[src/rtl/calc_core_p.sv]
// calc_core_p: digit-by-digit operand entry for the push-button calculator,
// sequential BCD-to-binary conversion, and add / subtract / shift-add multiply
// with a saturating signed-magnitude result. Every output comes from a flop.
//
// state | meaning
// ENT_A | editing operand A digit by digit
// OPSEL | choosing the operation (ADD, SUB, MUL)
// ENT_B | editing operand B digit by digit
// CONV  | converting A and B to binary, most significant digit first
// EXEC  | running the selected operation
// SHOW  | holding the result until Enter starts a new calculation
module calc_core_p #(
  parameter int DIGITS = 4,
  parameter int W      = 14
) (
  input  logic                  clk,
  input  logic                  clr,
  input  logic                  U,
  input  logic                  LU,
  input  logic                  Enter,
  output logic [4*DIGITS-1:0]   disp_bcd,
  output logic [DIGITS-1:0]     blink,
  output logic [W-1:0]          result,
  output logic                  neg,
  output logic                  ovf,
  output logic                  busy,
  output logic                  done,
  output logic [2:0]            phase
);

  function automatic longint unsigned pow10(input int n);
    longint unsigned p;
    p = 1;
    for (int i = 0; i < n; i++) p = p * 10;
    return p;
  endfunction

  localparam longint unsigned  MAXV      = pow10(DIGITS) - 1;
  localparam logic [2*W-1:0]   MAXV_R    = (2*W)'(MAXV);
  localparam logic [W-1:0]     MAXV_W    = W'(MAXV);
  localparam int               CUR_W     = (DIGITS > 1) ? $clog2(DIGITS) : 1;
  localparam int               CNT_W     = (W > 1) ? $clog2(W) : 1;
  localparam logic [CUR_W-1:0] CUR_MAX   = CUR_W'(DIGITS - 1);
  localparam logic [CNT_W-1:0] CNT_MAX   = CNT_W'(W - 1);
  localparam logic [DIGITS-1:0] BLINK_RST = DIGITS'(1) << (DIGITS - 1);

  typedef enum logic [2:0] {
    ENT_A = 3'd0,
    OPSEL = 3'd1,
    ENT_B = 3'd2,
    CONV  = 3'd3,
    EXEC  = 3'd4,
    SHOW  = 3'd5
  } state_t;

  typedef enum logic [1:0] {
    OP_ADD = 2'd0,
    OP_SUB = 2'd1,
    OP_MUL = 2'd2
  } op_t;

  state_t                   state_q, state_d;
  op_t                      op_q, op_d;
  logic [DIGITS-1:0][3:0]   a_dig_q, a_dig_d;
  logic [DIGITS-1:0][3:0]   b_dig_q, b_dig_d;
  logic [CUR_W-1:0]         cursor_q, cursor_d;
  logic [W-1:0]             a_bin_q, a_bin_d;
  logic [W-1:0]             b_bin_q, b_bin_d;
  logic [2*W-1:0]           mcand_q, mcand_d;
  logic [2*W-1:0]           acc_q, acc_d;
  logic [CNT_W-1:0]         cnt_q, cnt_d;
  logic [4*DIGITS-1:0]      disp_q, disp_d;
  logic [DIGITS-1:0]        blink_q, blink_d;
  logic [W-1:0]             result_q, result_d;
  logic                     neg_q, neg_d;
  logic                     ovf_q, ovf_d;
  logic                     busy_q, busy_d;
  logic                     done_q, done_d;

  logic [W-1:0]             a_next, b_next;
  logic [2*W-1:0]           acc_n;
  logic [2*W-1:0]           r;
  logic                     r_valid;
  logic                     r_neg;

  // Next-state logic for the sequencer, datapath and output registers.
  always_comb begin
    state_d  = state_q;
    op_d     = op_q;
    a_dig_d  = a_dig_q;
    b_dig_d  = b_dig_q;
    cursor_d = cursor_q;
    a_bin_d  = a_bin_q;
    b_bin_d  = b_bin_q;
    mcand_d  = mcand_q;
    acc_d    = acc_q;
    cnt_d    = cnt_q;
    result_d = result_q;
    neg_d    = neg_q;
    ovf_d    = ovf_q;
    a_next   = (a_bin_q << 3) + (a_bin_q << 1) + W'(a_dig_q[cursor_q]);
    b_next   = (b_bin_q << 3) + (b_bin_q << 1) + W'(b_dig_q[cursor_q]);
    acc_n    = acc_q + (b_bin_q[0] ? mcand_q : '0);
    r        = '0;
    r_valid  = 1'b0;
    r_neg    = 1'b0;

    case (state_q)
      ENT_A, ENT_B: begin
        if (Enter) begin
          if (state_q == ENT_A) begin
            state_d = OPSEL;
          end else begin
            state_d  = CONV;
            cursor_d = CUR_MAX;
            a_bin_d  = '0;
            b_bin_d  = '0;
          end
        end else if (LU) begin
          cursor_d = (cursor_q == '0) ? CUR_MAX : cursor_q - CUR_W'(1);
        end else if (U) begin
          if (state_q == ENT_A)
            a_dig_d[cursor_q] = (a_dig_q[cursor_q] >= 4'd9) ? 4'd0 : a_dig_q[cursor_q] + 4'd1;
          else
            b_dig_d[cursor_q] = (b_dig_q[cursor_q] >= 4'd9) ? 4'd0 : b_dig_q[cursor_q] + 4'd1;
        end
      end

      OPSEL: begin
        if (Enter) begin
          state_d  = ENT_B;
          b_dig_d  = '0;
          cursor_d = CUR_MAX;
        end else if (LU) begin
          op_d = op_q;
        end else if (U) begin
          op_d = (op_q == OP_MUL) ? OP_ADD : op_t'(op_q + 2'd1);
        end
      end

      // The cursor doubles as the digit index while converting.
      CONV: begin
        a_bin_d = a_next;
        b_bin_d = b_next;
        if (cursor_q == '0) begin
          state_d = EXEC;
          mcand_d = {{W{1'b0}}, a_next};
          acc_d   = '0;
          cnt_d   = CNT_MAX;
        end else begin
          cursor_d = cursor_q - CUR_W'(1);
        end
      end

      EXEC: begin
        case (op_q)
          OP_ADD: begin
            r       = {{(W-1){1'b0}}, ({1'b0, a_bin_q} + {1'b0, b_bin_q})};
            r_valid = 1'b1;
          end
          OP_SUB: begin
            if (a_bin_q >= b_bin_q) begin
              r = {{W{1'b0}}, a_bin_q - b_bin_q};
            end else begin
              r     = {{W{1'b0}}, b_bin_q - a_bin_q};
              r_neg = 1'b1;
            end
            r_valid = 1'b1;
          end
          OP_MUL: begin
            acc_d   = acc_n;
            mcand_d = mcand_q << 1;
            b_bin_d = b_bin_q >> 1;
            if (cnt_q == '0) begin
              r       = acc_n;
              r_valid = 1'b1;
            end else begin
              cnt_d = cnt_q - CNT_W'(1);
            end
          end
          default: r_valid = 1'b1;
        endcase

        if (r_valid) begin
          state_d = SHOW;
          neg_d   = r_neg;
          if (r > MAXV_R) begin
            ovf_d    = 1'b1;
            result_d = MAXV_W;
          end else begin
            ovf_d    = 1'b0;
            result_d = r[W-1:0];
          end
        end
      end

      SHOW: begin
        if (Enter) begin
          state_d  = ENT_A;
          a_dig_d  = '0;
          b_dig_d  = '0;
          cursor_d = CUR_MAX;
          op_d     = OP_ADD;
          result_d = '0;
          neg_d    = 1'b0;
          ovf_d    = 1'b0;
        end
      end

      default: state_d = ENT_A;
    endcase

    busy_d = (state_d == CONV) || (state_d == EXEC);
    done_d = (state_d == SHOW) && (state_q != SHOW);

    disp_d  = '0;
    blink_d = '0;
    case (state_d)
      ENT_A: begin
        disp_d            = a_dig_d;
        blink_d[cursor_d] = 1'b1;
      end
      ENT_B: begin
        disp_d            = b_dig_d;
        blink_d[cursor_d] = 1'b1;
      end
      OPSEL: begin
        disp_d[3:0] = {2'b00, op_d};
        blink_d     = '1;
      end
      default: begin
        disp_d  = '0;
        blink_d = '0;
      end
    endcase
  end

  // State and output registers with synchronous clear.
  always_ff @(posedge clk) begin
    if (clr) begin
      state_q  <= ENT_A;
      op_q     <= OP_ADD;
      a_dig_q  <= '0;
      b_dig_q  <= '0;
      cursor_q <= CUR_MAX;
      a_bin_q  <= '0;
      b_bin_q  <= '0;
      mcand_q  <= '0;
      acc_q    <= '0;
      cnt_q    <= '0;
      disp_q   <= '0;
      blink_q  <= BLINK_RST;
      result_q <= '0;
      neg_q    <= 1'b0;
      ovf_q    <= 1'b0;
      busy_q   <= 1'b0;
      done_q   <= 1'b0;
    end else begin
      state_q  <= state_d;
      op_q     <= op_d;
      a_dig_q  <= a_dig_d;
      b_dig_q  <= b_dig_d;
      cursor_q <= cursor_d;
      a_bin_q  <= a_bin_d;
      b_bin_q  <= b_bin_d;
      mcand_q  <= mcand_d;
      acc_q    <= acc_d;
      cnt_q    <= cnt_d;
      disp_q   <= disp_d;
      blink_q  <= blink_d;
      result_q <= result_d;
      neg_q    <= neg_d;
      ovf_q    <= ovf_d;
      busy_q   <= busy_d;
      done_q   <= done_d;
    end
  end

  assign disp_bcd = disp_q;
  assign blink    = blink_q;
  assign result   = result_q;
  assign neg      = neg_q;
  assign ovf      = ovf_q;
  assign busy     = busy_q;
  assign done     = done_q;
  assign phase    = state_q;

endmodule

[config.mk]
export PLATFORM = asap7
export DESIGN_NAME = calc_core_p
export DESIGN_NICKNAME = d
export VERILOG_FILES = /design/src/rtl/calc_core_p.sv
export SDC_FILE = /design/constraint.sdc
export NUM_CORES = 1
export LEC_CHECK = 0
export BUFFER_PORTS_ARGS = -buffer_cell BUFx4_ASAP7_75t_R
export CORE_ASPECT_RATIO = 0.9
export CORE_MARGIN = 1.2
export CORE_UTILIZATION = 50
export CORNER = BC
export DETAILED_ROUTE_END_ITERATION = 6
export GPL_TIMING_DRIVEN = 1
export PLACE_DENSITY = 0.69
export SETUP_SLACK_MARGIN = 50.0
export SLEW_MARGIN = 25
export SYNTH_ARGS = -nofsm -noshare
export SYNTH_HDL_FRONTEND = slang
export SYNTH_SLANG_ARGS = --single-unit
[constraint.sdc]
# times in ps, capacitances in fF
create_clock -name clk -period 969 [get_ports clk]
set_input_delay 48.45 -clock clk [delete_from_list [all_inputs] [get_ports clk]]
set_output_delay 48.45 -clock clk [all_outputs]
set_load 2 [all_outputs]
==> results of run 1 <==
==> per-layer routing <==
layer / up-vias / GRT usage [%] / part of all wire [%]
M1: 6683 / - / -
M2: 10061 / 27.3 / 40
M3: 1187 / 21.8 / 48
M4: 98 / 3.19 / 11
M5: 2 / 2.26 / 1.8
M6: 0 / 0 / 0
M7: - / 0 / 0
==> state kept, by name (all words and copies together), names as in the netlist, 3 cells and up <==
signal / flops
a_bin_q: 14
a_dig_q: 16
acc_q: 28
b_bin_q: 14
b_dig_q: 16
blink: 4
cnt_q: 4
disp_bcd: 16
mcand_q: 28
phase: 3
result: 14
==> logic make-up (layout without fill, tap and decap cells) <==
kind of cell | after synthesis | count (layout)
AND/OR/NAND/NOR | 678 | 678
AO/OA/AOI/OAI | 582 | 582
buffers and inverters | 332 | 245
flip-flops | 165 | 165
XOR/XNOR | 147 | 147
adder cells (fa/ha/maj) | 55 | 55
==> final timing paths <==
| check | startpoint | end | slack (ps) | cells past startpoint |
|---|---|---|---|---|
| worst max-delay path | cursor_q[0]$_SDFF_PP1_ | a_bin_q[12]$_SDFFE_PP0P_ | 329 | 23 |
| worst min-delay path | clr | b_bin_q[10]$_SDFFE_PP0P_ | 25 | 2 |
| worst max register to register | cursor_q[0]$_SDFF_PP1_ | a_bin_q[12]$_SDFFE_PP0P_ | 329 | 23 |
| worst min register to register | mcand_q[27]$_SDFFE_PP0P_ | mcand_q[27]$_SDFFE_PP0P_ | 49 | 2 |
==> critical path, stage by stage, from the launching register on <==
cell,delay [ps]
DFFHQNx1,109
INVx1,72
AO21x1,28
OR2x2,16
OA21x2,19
XNOR2x2,24
OR3x1,12
INVx1,10
FAx1,17
INVx1,12
FAx1,24
INVx1,14
FAx1,30
OR2x2,25
OAI22x1,9
AO32x1,32
AND2x2,19
MAJx2,21
AO221x1,27
AND2x2,20
MAJx2,21
AO221x1,22
XNOR2x2,23
OAI22x1,11
==> power groups by stage <==
stage / Combinational, mW / Clock [mW] / Sequential, mW
after floorplan: 0.141 / 0 / 0.273
after global placement: 0.141 / 0 / 0.283
after detailed placement: 0.141 / 0 / 0.283
after CTS: 0.142 / 0.321 / 0.275
after global routing: 0.149 / 0.331 / 0.275
final: 0.144 / 0.318 / 0.275
==> cell usage after synthesis, types with 9 or more instances <==
cell	number
FAx1	12
OR3x1	79
DFFHQNx1	165
AO32x1	20
AO22x1	30
OR4x1	33
BUFx6f	11
OA21x2	114
OAI21x1	35
OA211x2	54
AOI211x1	12
XOR2x2	35
INVx1	155
AO31x2	9
NAND2x1	94
AO33x2	10
MAJx2	43
XNOR2x2	106
AOI22x1	15
AOI21x1	32
NOR2x1	146
OR5x1	16
OA31x2	9
OA22x2	23
OR2x2	75
AO21x1	104
BUFx2	144
AND3x1	54
OA222x2	11
AO221x1	23
OAI22x1	60
BUFx3	13
AND2x2	130
AND4x1	22
==> final cells by class <==
type / instances / area [µm²] / share of cell area (%)
Multi-Input combinational cell: 1462 / 167 / 69.2
Clock buffer: 18 / 5.38 / 2.23
Inverter: 161 / 7.14 / 2.97
Timing Repair Buffer: 52 / 5.67 / 2.35
Tap cell: 150 / 4.37 / 1.82
Clock inverter: 14 / 3.54 / 1.47
Sequential cell: 165 / 48.1 / 20.0
==> summary.txt, run 1 <==
Run status = finished clean
Placed insts = 1,988
FP Rows = 75
Commonest non-fill, non-tap cell in the layout = DFFHQNx1
CP Capture Type = flip-flop
FILL cells = 2,389
Antenna diodes = 0
Data required, critical path = 1017 ps
Post-DP Area = 231 µm²
Max_slew headroom = 28.6%
Main combinational cell family by area after synthesis = compound AO/OA/AOI/OAI gates
Syn-to-layout area delta = 2.24%
DRT Pass-1 Iters = 4
Setup Viol. Count Final = 0
Synth Instances = 1,959
Starting Density = 51.0%
IO buf count = 45
Post CTS Setup Buffer Count = 0
Final Critical Period = 640 ps
Clock share of power = 43.1%
Synth area leader = DFFHQNx1
Number of global-route vias before repair = 15,659
PwrDens = 3060 nW/µm²
Detail Placement HPWL = 3.98 mm
Core area = 463 µm²
Compound-Gate Fraction of Synth Area = 30.7%
Simple-Gate Fraction of Synth Area = 26.5%
Synth Register Bits = 165
Sw Share = 31.6%
Pint = 0.504 mW
Unique cell type count in the Yosys netlist = 52
Async SR Flop Fraction = 0%
DR DRC count = 0
Final WL = 5.52 mm
Max Cap Viol = 0
Max VDD drop = 1.57 mV
Final Non-Filler Cells = 2,022
Fin. Hold Viols = 0
Clock tree buffer depth = 2
Slew @ Worst Pin = 228 ps
Share of cells above drive strength 1 = 39.3%
Share of the synthesized area in the top cell type = 20.4%
Post-layout util = 52.1%
H-tree Lvls = 4
Post-route ant nets = 0
Clock transition at path regs = 13 ps
GR Overflow Total = 0
Min-Delay Path Class = in -> reg
Most frequent cells in the layout = DFFHQNx1 (164), INVx1 (154), NOR2x1 (146)
Adder-cell share of the synthesized area = 3.43%
Routed length per instance = 2.73 µm
Post-route cell area = 241 µm²
Period utilisation layout = 66.0%
Syn nets = 1,976
M2 Routed Length = 2.18 mm
Prevailing post-synth register cell = DFFHQNx1
RSZ-0062 raised after global routing = no
Mapped Area = 236 µm²
P_sw = 0.233 mW
Nets = 1,876
Clk sinks = 165
Fmax = 1.56 GHz
CTS Hold Buffers Added = 0
Worst-path fanout max = 33
CP Launch Type = flip-flop
Total track usage = 11.2%
Xor/xnor share of the synthesized area = 10.0%
Die ar. = 581 µm²
Post-cts resize count = 0
Flop pwr share = 37.3%
Hold_ws = 25.1 ps
Via density = 8.92
Kind of critical path = reg -> reg
P_leak = 172 nW
PnR worst setup slack = 329 ps
Final TNS setup = 0 ps
Warning count from the yosys run = 1
Largest net degree at the start of global routing = 79
First-pass GRT wire length = 8.42 mm
Vias = 18,031
M3 routed WL = 2.63 mm
Syn Area/Cell = 0.120 µm²
Die width = 25.3 µm
Combinational share of power = 19.6%
Pwr Total = 0.737 mW
DR iter-0 viols = 531
CTS tree = built
CTS root buf = BUFx8
Final Slew Violations = 0
Sequential fraction of the synthesis area = 20.4%
Top post-synthesis cells by area = DFFHQNx1 (20%), XNOR2x2 (7.2%), NOR2x1 (5.4%)
Io pins = 46
Critical Path AT = 687 ps
Die height = 23.0 µm
M4 WL = 609 µm
CTS Buf Count = 17
GPL Wtd Cong = 0.596
Clk_skew = 13.1 ps
Insertion delay of the later-clocked pin in the worst-skew pair = 67 ps
Post-place setup slack = 343 ps
No activity file was read; power rests on OpenSTA's default activity.
==> inputs of run 2 (changes only) <==
Settings changed: PLACE_DENSITY 0.69 to 0.72.
Clock period 969 ps to 514 ps, I/O delays scaled along.
==> run 2 against run 1 <==
Clock skew down 2.0 ps; non-clock buffer count up 56; maximum frequency up 31%; combinational power up 110%; wire length up 3.0%; design area up 2.3%; clock power up 100%; largest power group unchanged; sequential share of layout area down 0.44 points; register-to-register slack worse by 300 ps; die area unchanged; critical endpoint unchanged; first-iteration DRC count down 2.8%; clock-buffer cell count up 1.
==> summary.txt, run 2 (synthesis gave the netlist of run 1 again) <==
Clock share of power = 44.1% (was 43.1%)
Vias = 18,180 (was 18,031)
Critical Path AT = 534 ps (was 687 ps)
PwrDens = 5860 nW/µm² (was 3060 nW/µm²)
Starting Density = 51.0% (unchanged)
M3 routed WL = 2.65 mm (was 2.63 mm)
Most frequent cells in the layout = DFFHQNx1 (163), INVx1 (152), NOR2x1 (144) (was DFFHQNx1 (164), INVx1 (154), NOR2x1 (146))
Largest regs = acc_q x28, mcand_q x28 (unchanged)
P_sw = 0.454 mW (was 0.233 mW)
CP Capture Type = flip-flop (unchanged)
R2r setup slk = 27 ps (was 329 ps)
Number of global-route vias before repair = 15,865 (was 15,659)
Data required, critical path = 561 ps (was 1017 ps)
Final TNS setup = 0 ps (unchanged)
IO buf count = 45 (unchanged)
M4 WL = 702 µm (was 609 µm)
Run status = finished clean (unchanged)
CTS Hold Buffers Added = 0 (unchanged)
Final Slew Violations = 0 (unchanged)
Reg2Reg Depth = 24 (was 23)
Sw Share = 31.5% (was 31.6%)
Routed length per instance = 2.73 µm (about the same)
Post-layout util = 53.3% (was 52.1%)
RSZ-0062 raised after global routing = yes (was no)
Share of cells above drive strength 1 = 41.6% (was 39.3%)
Min-Delay Path Class = in -> reg (unchanged)
Clock tree buffer depth = 2 (unchanged)
CTS Buf Count = 17 (unchanged)
Via density = 8.75 (was 8.92)
CTS root buf = BUFx8 (unchanged)
GPL Wtd Cong = 0.633 (was 0.596)
Final WL = 5.68 mm (was 5.52 mm)
Reg-to-Reg End = a_bin_q[12]$_SDFFE_PP0P_ (unchanged)
Total track usage = 11.6% (was 11.2%)
Pwr Total = 1.44 mW (was 0.737 mW)
First-pass GRT wire length = 8.66 mm (was 8.42 mm)
Fmax = 2.05 GHz (was 1.56 GHz)
Antenna diodes = 0 (unchanged)
Insertion delay of the later-clocked pin in the worst-skew pair = 68 ps (was 67 ps)
Clock transition at path regs = 13 ps (about the same)
Detail Placement HPWL = 4.19 mm (was 3.98 mm)
Worst-path fanout max = 5 (was 33)
Clk sinks = 165 (unchanged)
CTS tree = built (unchanged)
H-tree Lvls = 4 (unchanged)
Fin. Hold Viols = 0 (unchanged)
Final Critical Period = 487 ps (was 640 ps)
Commonest non-fill, non-tap cell in the layout = DFFHQNx1 (unchanged)
Die ar. = 581 µm² (unchanged)
Worst hold path cell count = 4 (was 2)
Post-route ant nets = 0 (unchanged)
Core area = 463 µm² (unchanged)
Max VDD drop = 3.30 mV (was 1.57 mV)
Period utilisation layout = 94.8% (was 66.0%)
DRT Pass-1 Iters = 4 (unchanged)
Kind of critical path = reg -> reg (unchanged)
FP Rows = 75 (unchanged)
DR DRC count = 0 (unchanged)
GR Overflow Total = 0 (unchanged)
Worst r2r src = cursor_q[0]$_SDFF_PP1_ (unchanged)
Pint = 0.989 mW (was 0.504 mW)
DR iter-0 viols = 516 (was 531)
Clk_skew = 11.1 ps (was 13.1 ps)
Slew @ Worst Pin = 174 ps (was 228 ps)
Die width = 25.3 µm (unchanged)
Flop pwr share = 35.0% (was 37.3%)
Io pins = 46 (unchanged)
Syn-to-layout area delta = 4.57% (was 2.24%)
WHS Endpoint = blink[1]$_SDFF_PP0_ (was b_bin_q[10]$_SDFFE_PP0P_)
Hold path start = Enter (was clr)
M2 Routed Length = 2.22 mm (was 2.18 mm)
Largest net degree at the start of global routing = 67 (was 79)
Combinational share of power = 20.9% (was 19.6%)
Max Cap Viol = 0 (unchanged)
Setup Viol. Count Final = 0 (unchanged)
CP Launch Type = flip-flop (unchanged)
Max_slew headroom = 45.5% (was 28.6%)
Die height = 23.0 µm (unchanged)
Nets = 1,932 (was 1,876)
P_leak = 180 nW (was 172 nW)
-- run 2: critical path, stage by stage, from the launching register on --
cell	delay [ps]
DFFHQNx2	53
BUFx6f	18
INVx4	6
AO21x1	14
OR2x2	14
OA21x2	18
XNOR2x2	26
OR3x1	22
INVx2	9
FAx1	13
INVx1	14
FAx1	20
INVx1	14
FAx1	18
OR2x2	24
OAI22x1	11
AO32x1	23
AND2x2	19
MAJx2	17
AO221x1	21
AND2x2	18
MAJx2	17
AO221x1	19
XNOR2x2	28
OAI22x1	11
-- run 2: area by class of cell --
| cell class | count | area [µm²] |
|---|---|---|
| clock buffers | 19 | 5.77 |
| clock inverters | 13 | 3.27 |
| multi-input cells | 1462 | 167 |
| well taps | 150 | 4.37 |
| repair buffers | 108 | 10.7 |
| fillers | 2340 | 216 |
| flip-flops and latches | 165 | 48.2 |
| inverters | 161 | 7.20 |
-- run 2: how the worst max path moves through the flow --
stage                     depth (start not counted)                        to              startpoint
after global routing                             24  a_bin_q[12]$_SDFFE_PP0P_  cursor_q[0]$_SDFF_PP1_
after CTS                                        23  a_bin_q[12]$_SDFFE_PP0P_  cursor_q[0]$_SDFF_PP1_
after global placement                           23  a_bin_q[12]$_SDFFE_PP0P_  cursor_q[0]$_SDFF_PP1_
after detailed placement                         23  a_bin_q[12]$_SDFFE_PP0P_  cursor_q[0]$_SDFF_PP1_
after floorplan                                  23  a_bin_q[12]$_SDFFE_PP0P_  cursor_q[0]$_SDFF_PP1_
final                                            24  a_bin_q[12]$_SDFFE_PP0P_  cursor_q[0]$_SDFF_PP1_
-- run 2: metrics by stage --
step	instance area, µm²	setup WS (ps)	hold slack (ps)	cells
after detailed placement	235	5.20	47.4	2021
after global routing	246	12.4	7.78	2078
after CTS	246	30.0	4.12	2072
after global placement	235	9.84	47.7	2021
after floorplan	236	23.6	39.1	1959
final	246	26.9	9.38	2078
-- run 2: power groups by stage --
stage / sequential, mW / clock, mW / combinational [mW]
after detailed placement: 0.521 / 0 / 0.283
after CTS: 0.505 / 0.641 / 0.296
final: 0.505 / 0.636 / 0.302
after floorplan: 0.515 / 0 / 0.266
after global placement: 0.521 / 0 / 0.282
after global routing: 0.505 / 0.658 / 0.312
-- run 2: layer usage --
layer,track usage [%],part of all wire (%),up-vias
M1,-,-,6798
M2,29.2,39,9998
M3,22.0,47,1312
M4,3.26,12,70
M5,2.18,1.7,2
M6,0,0.070,0
M7,0,0,-
-- run 2: timing repair --
action / in CTS / in global routing
pin swaps: 11 / 7
gates resized for setup: 9 / 8
setup endpoints to repair: 10 / 11
hold endpoints to repair: 0 / 0
setup buffers: 19 / 6
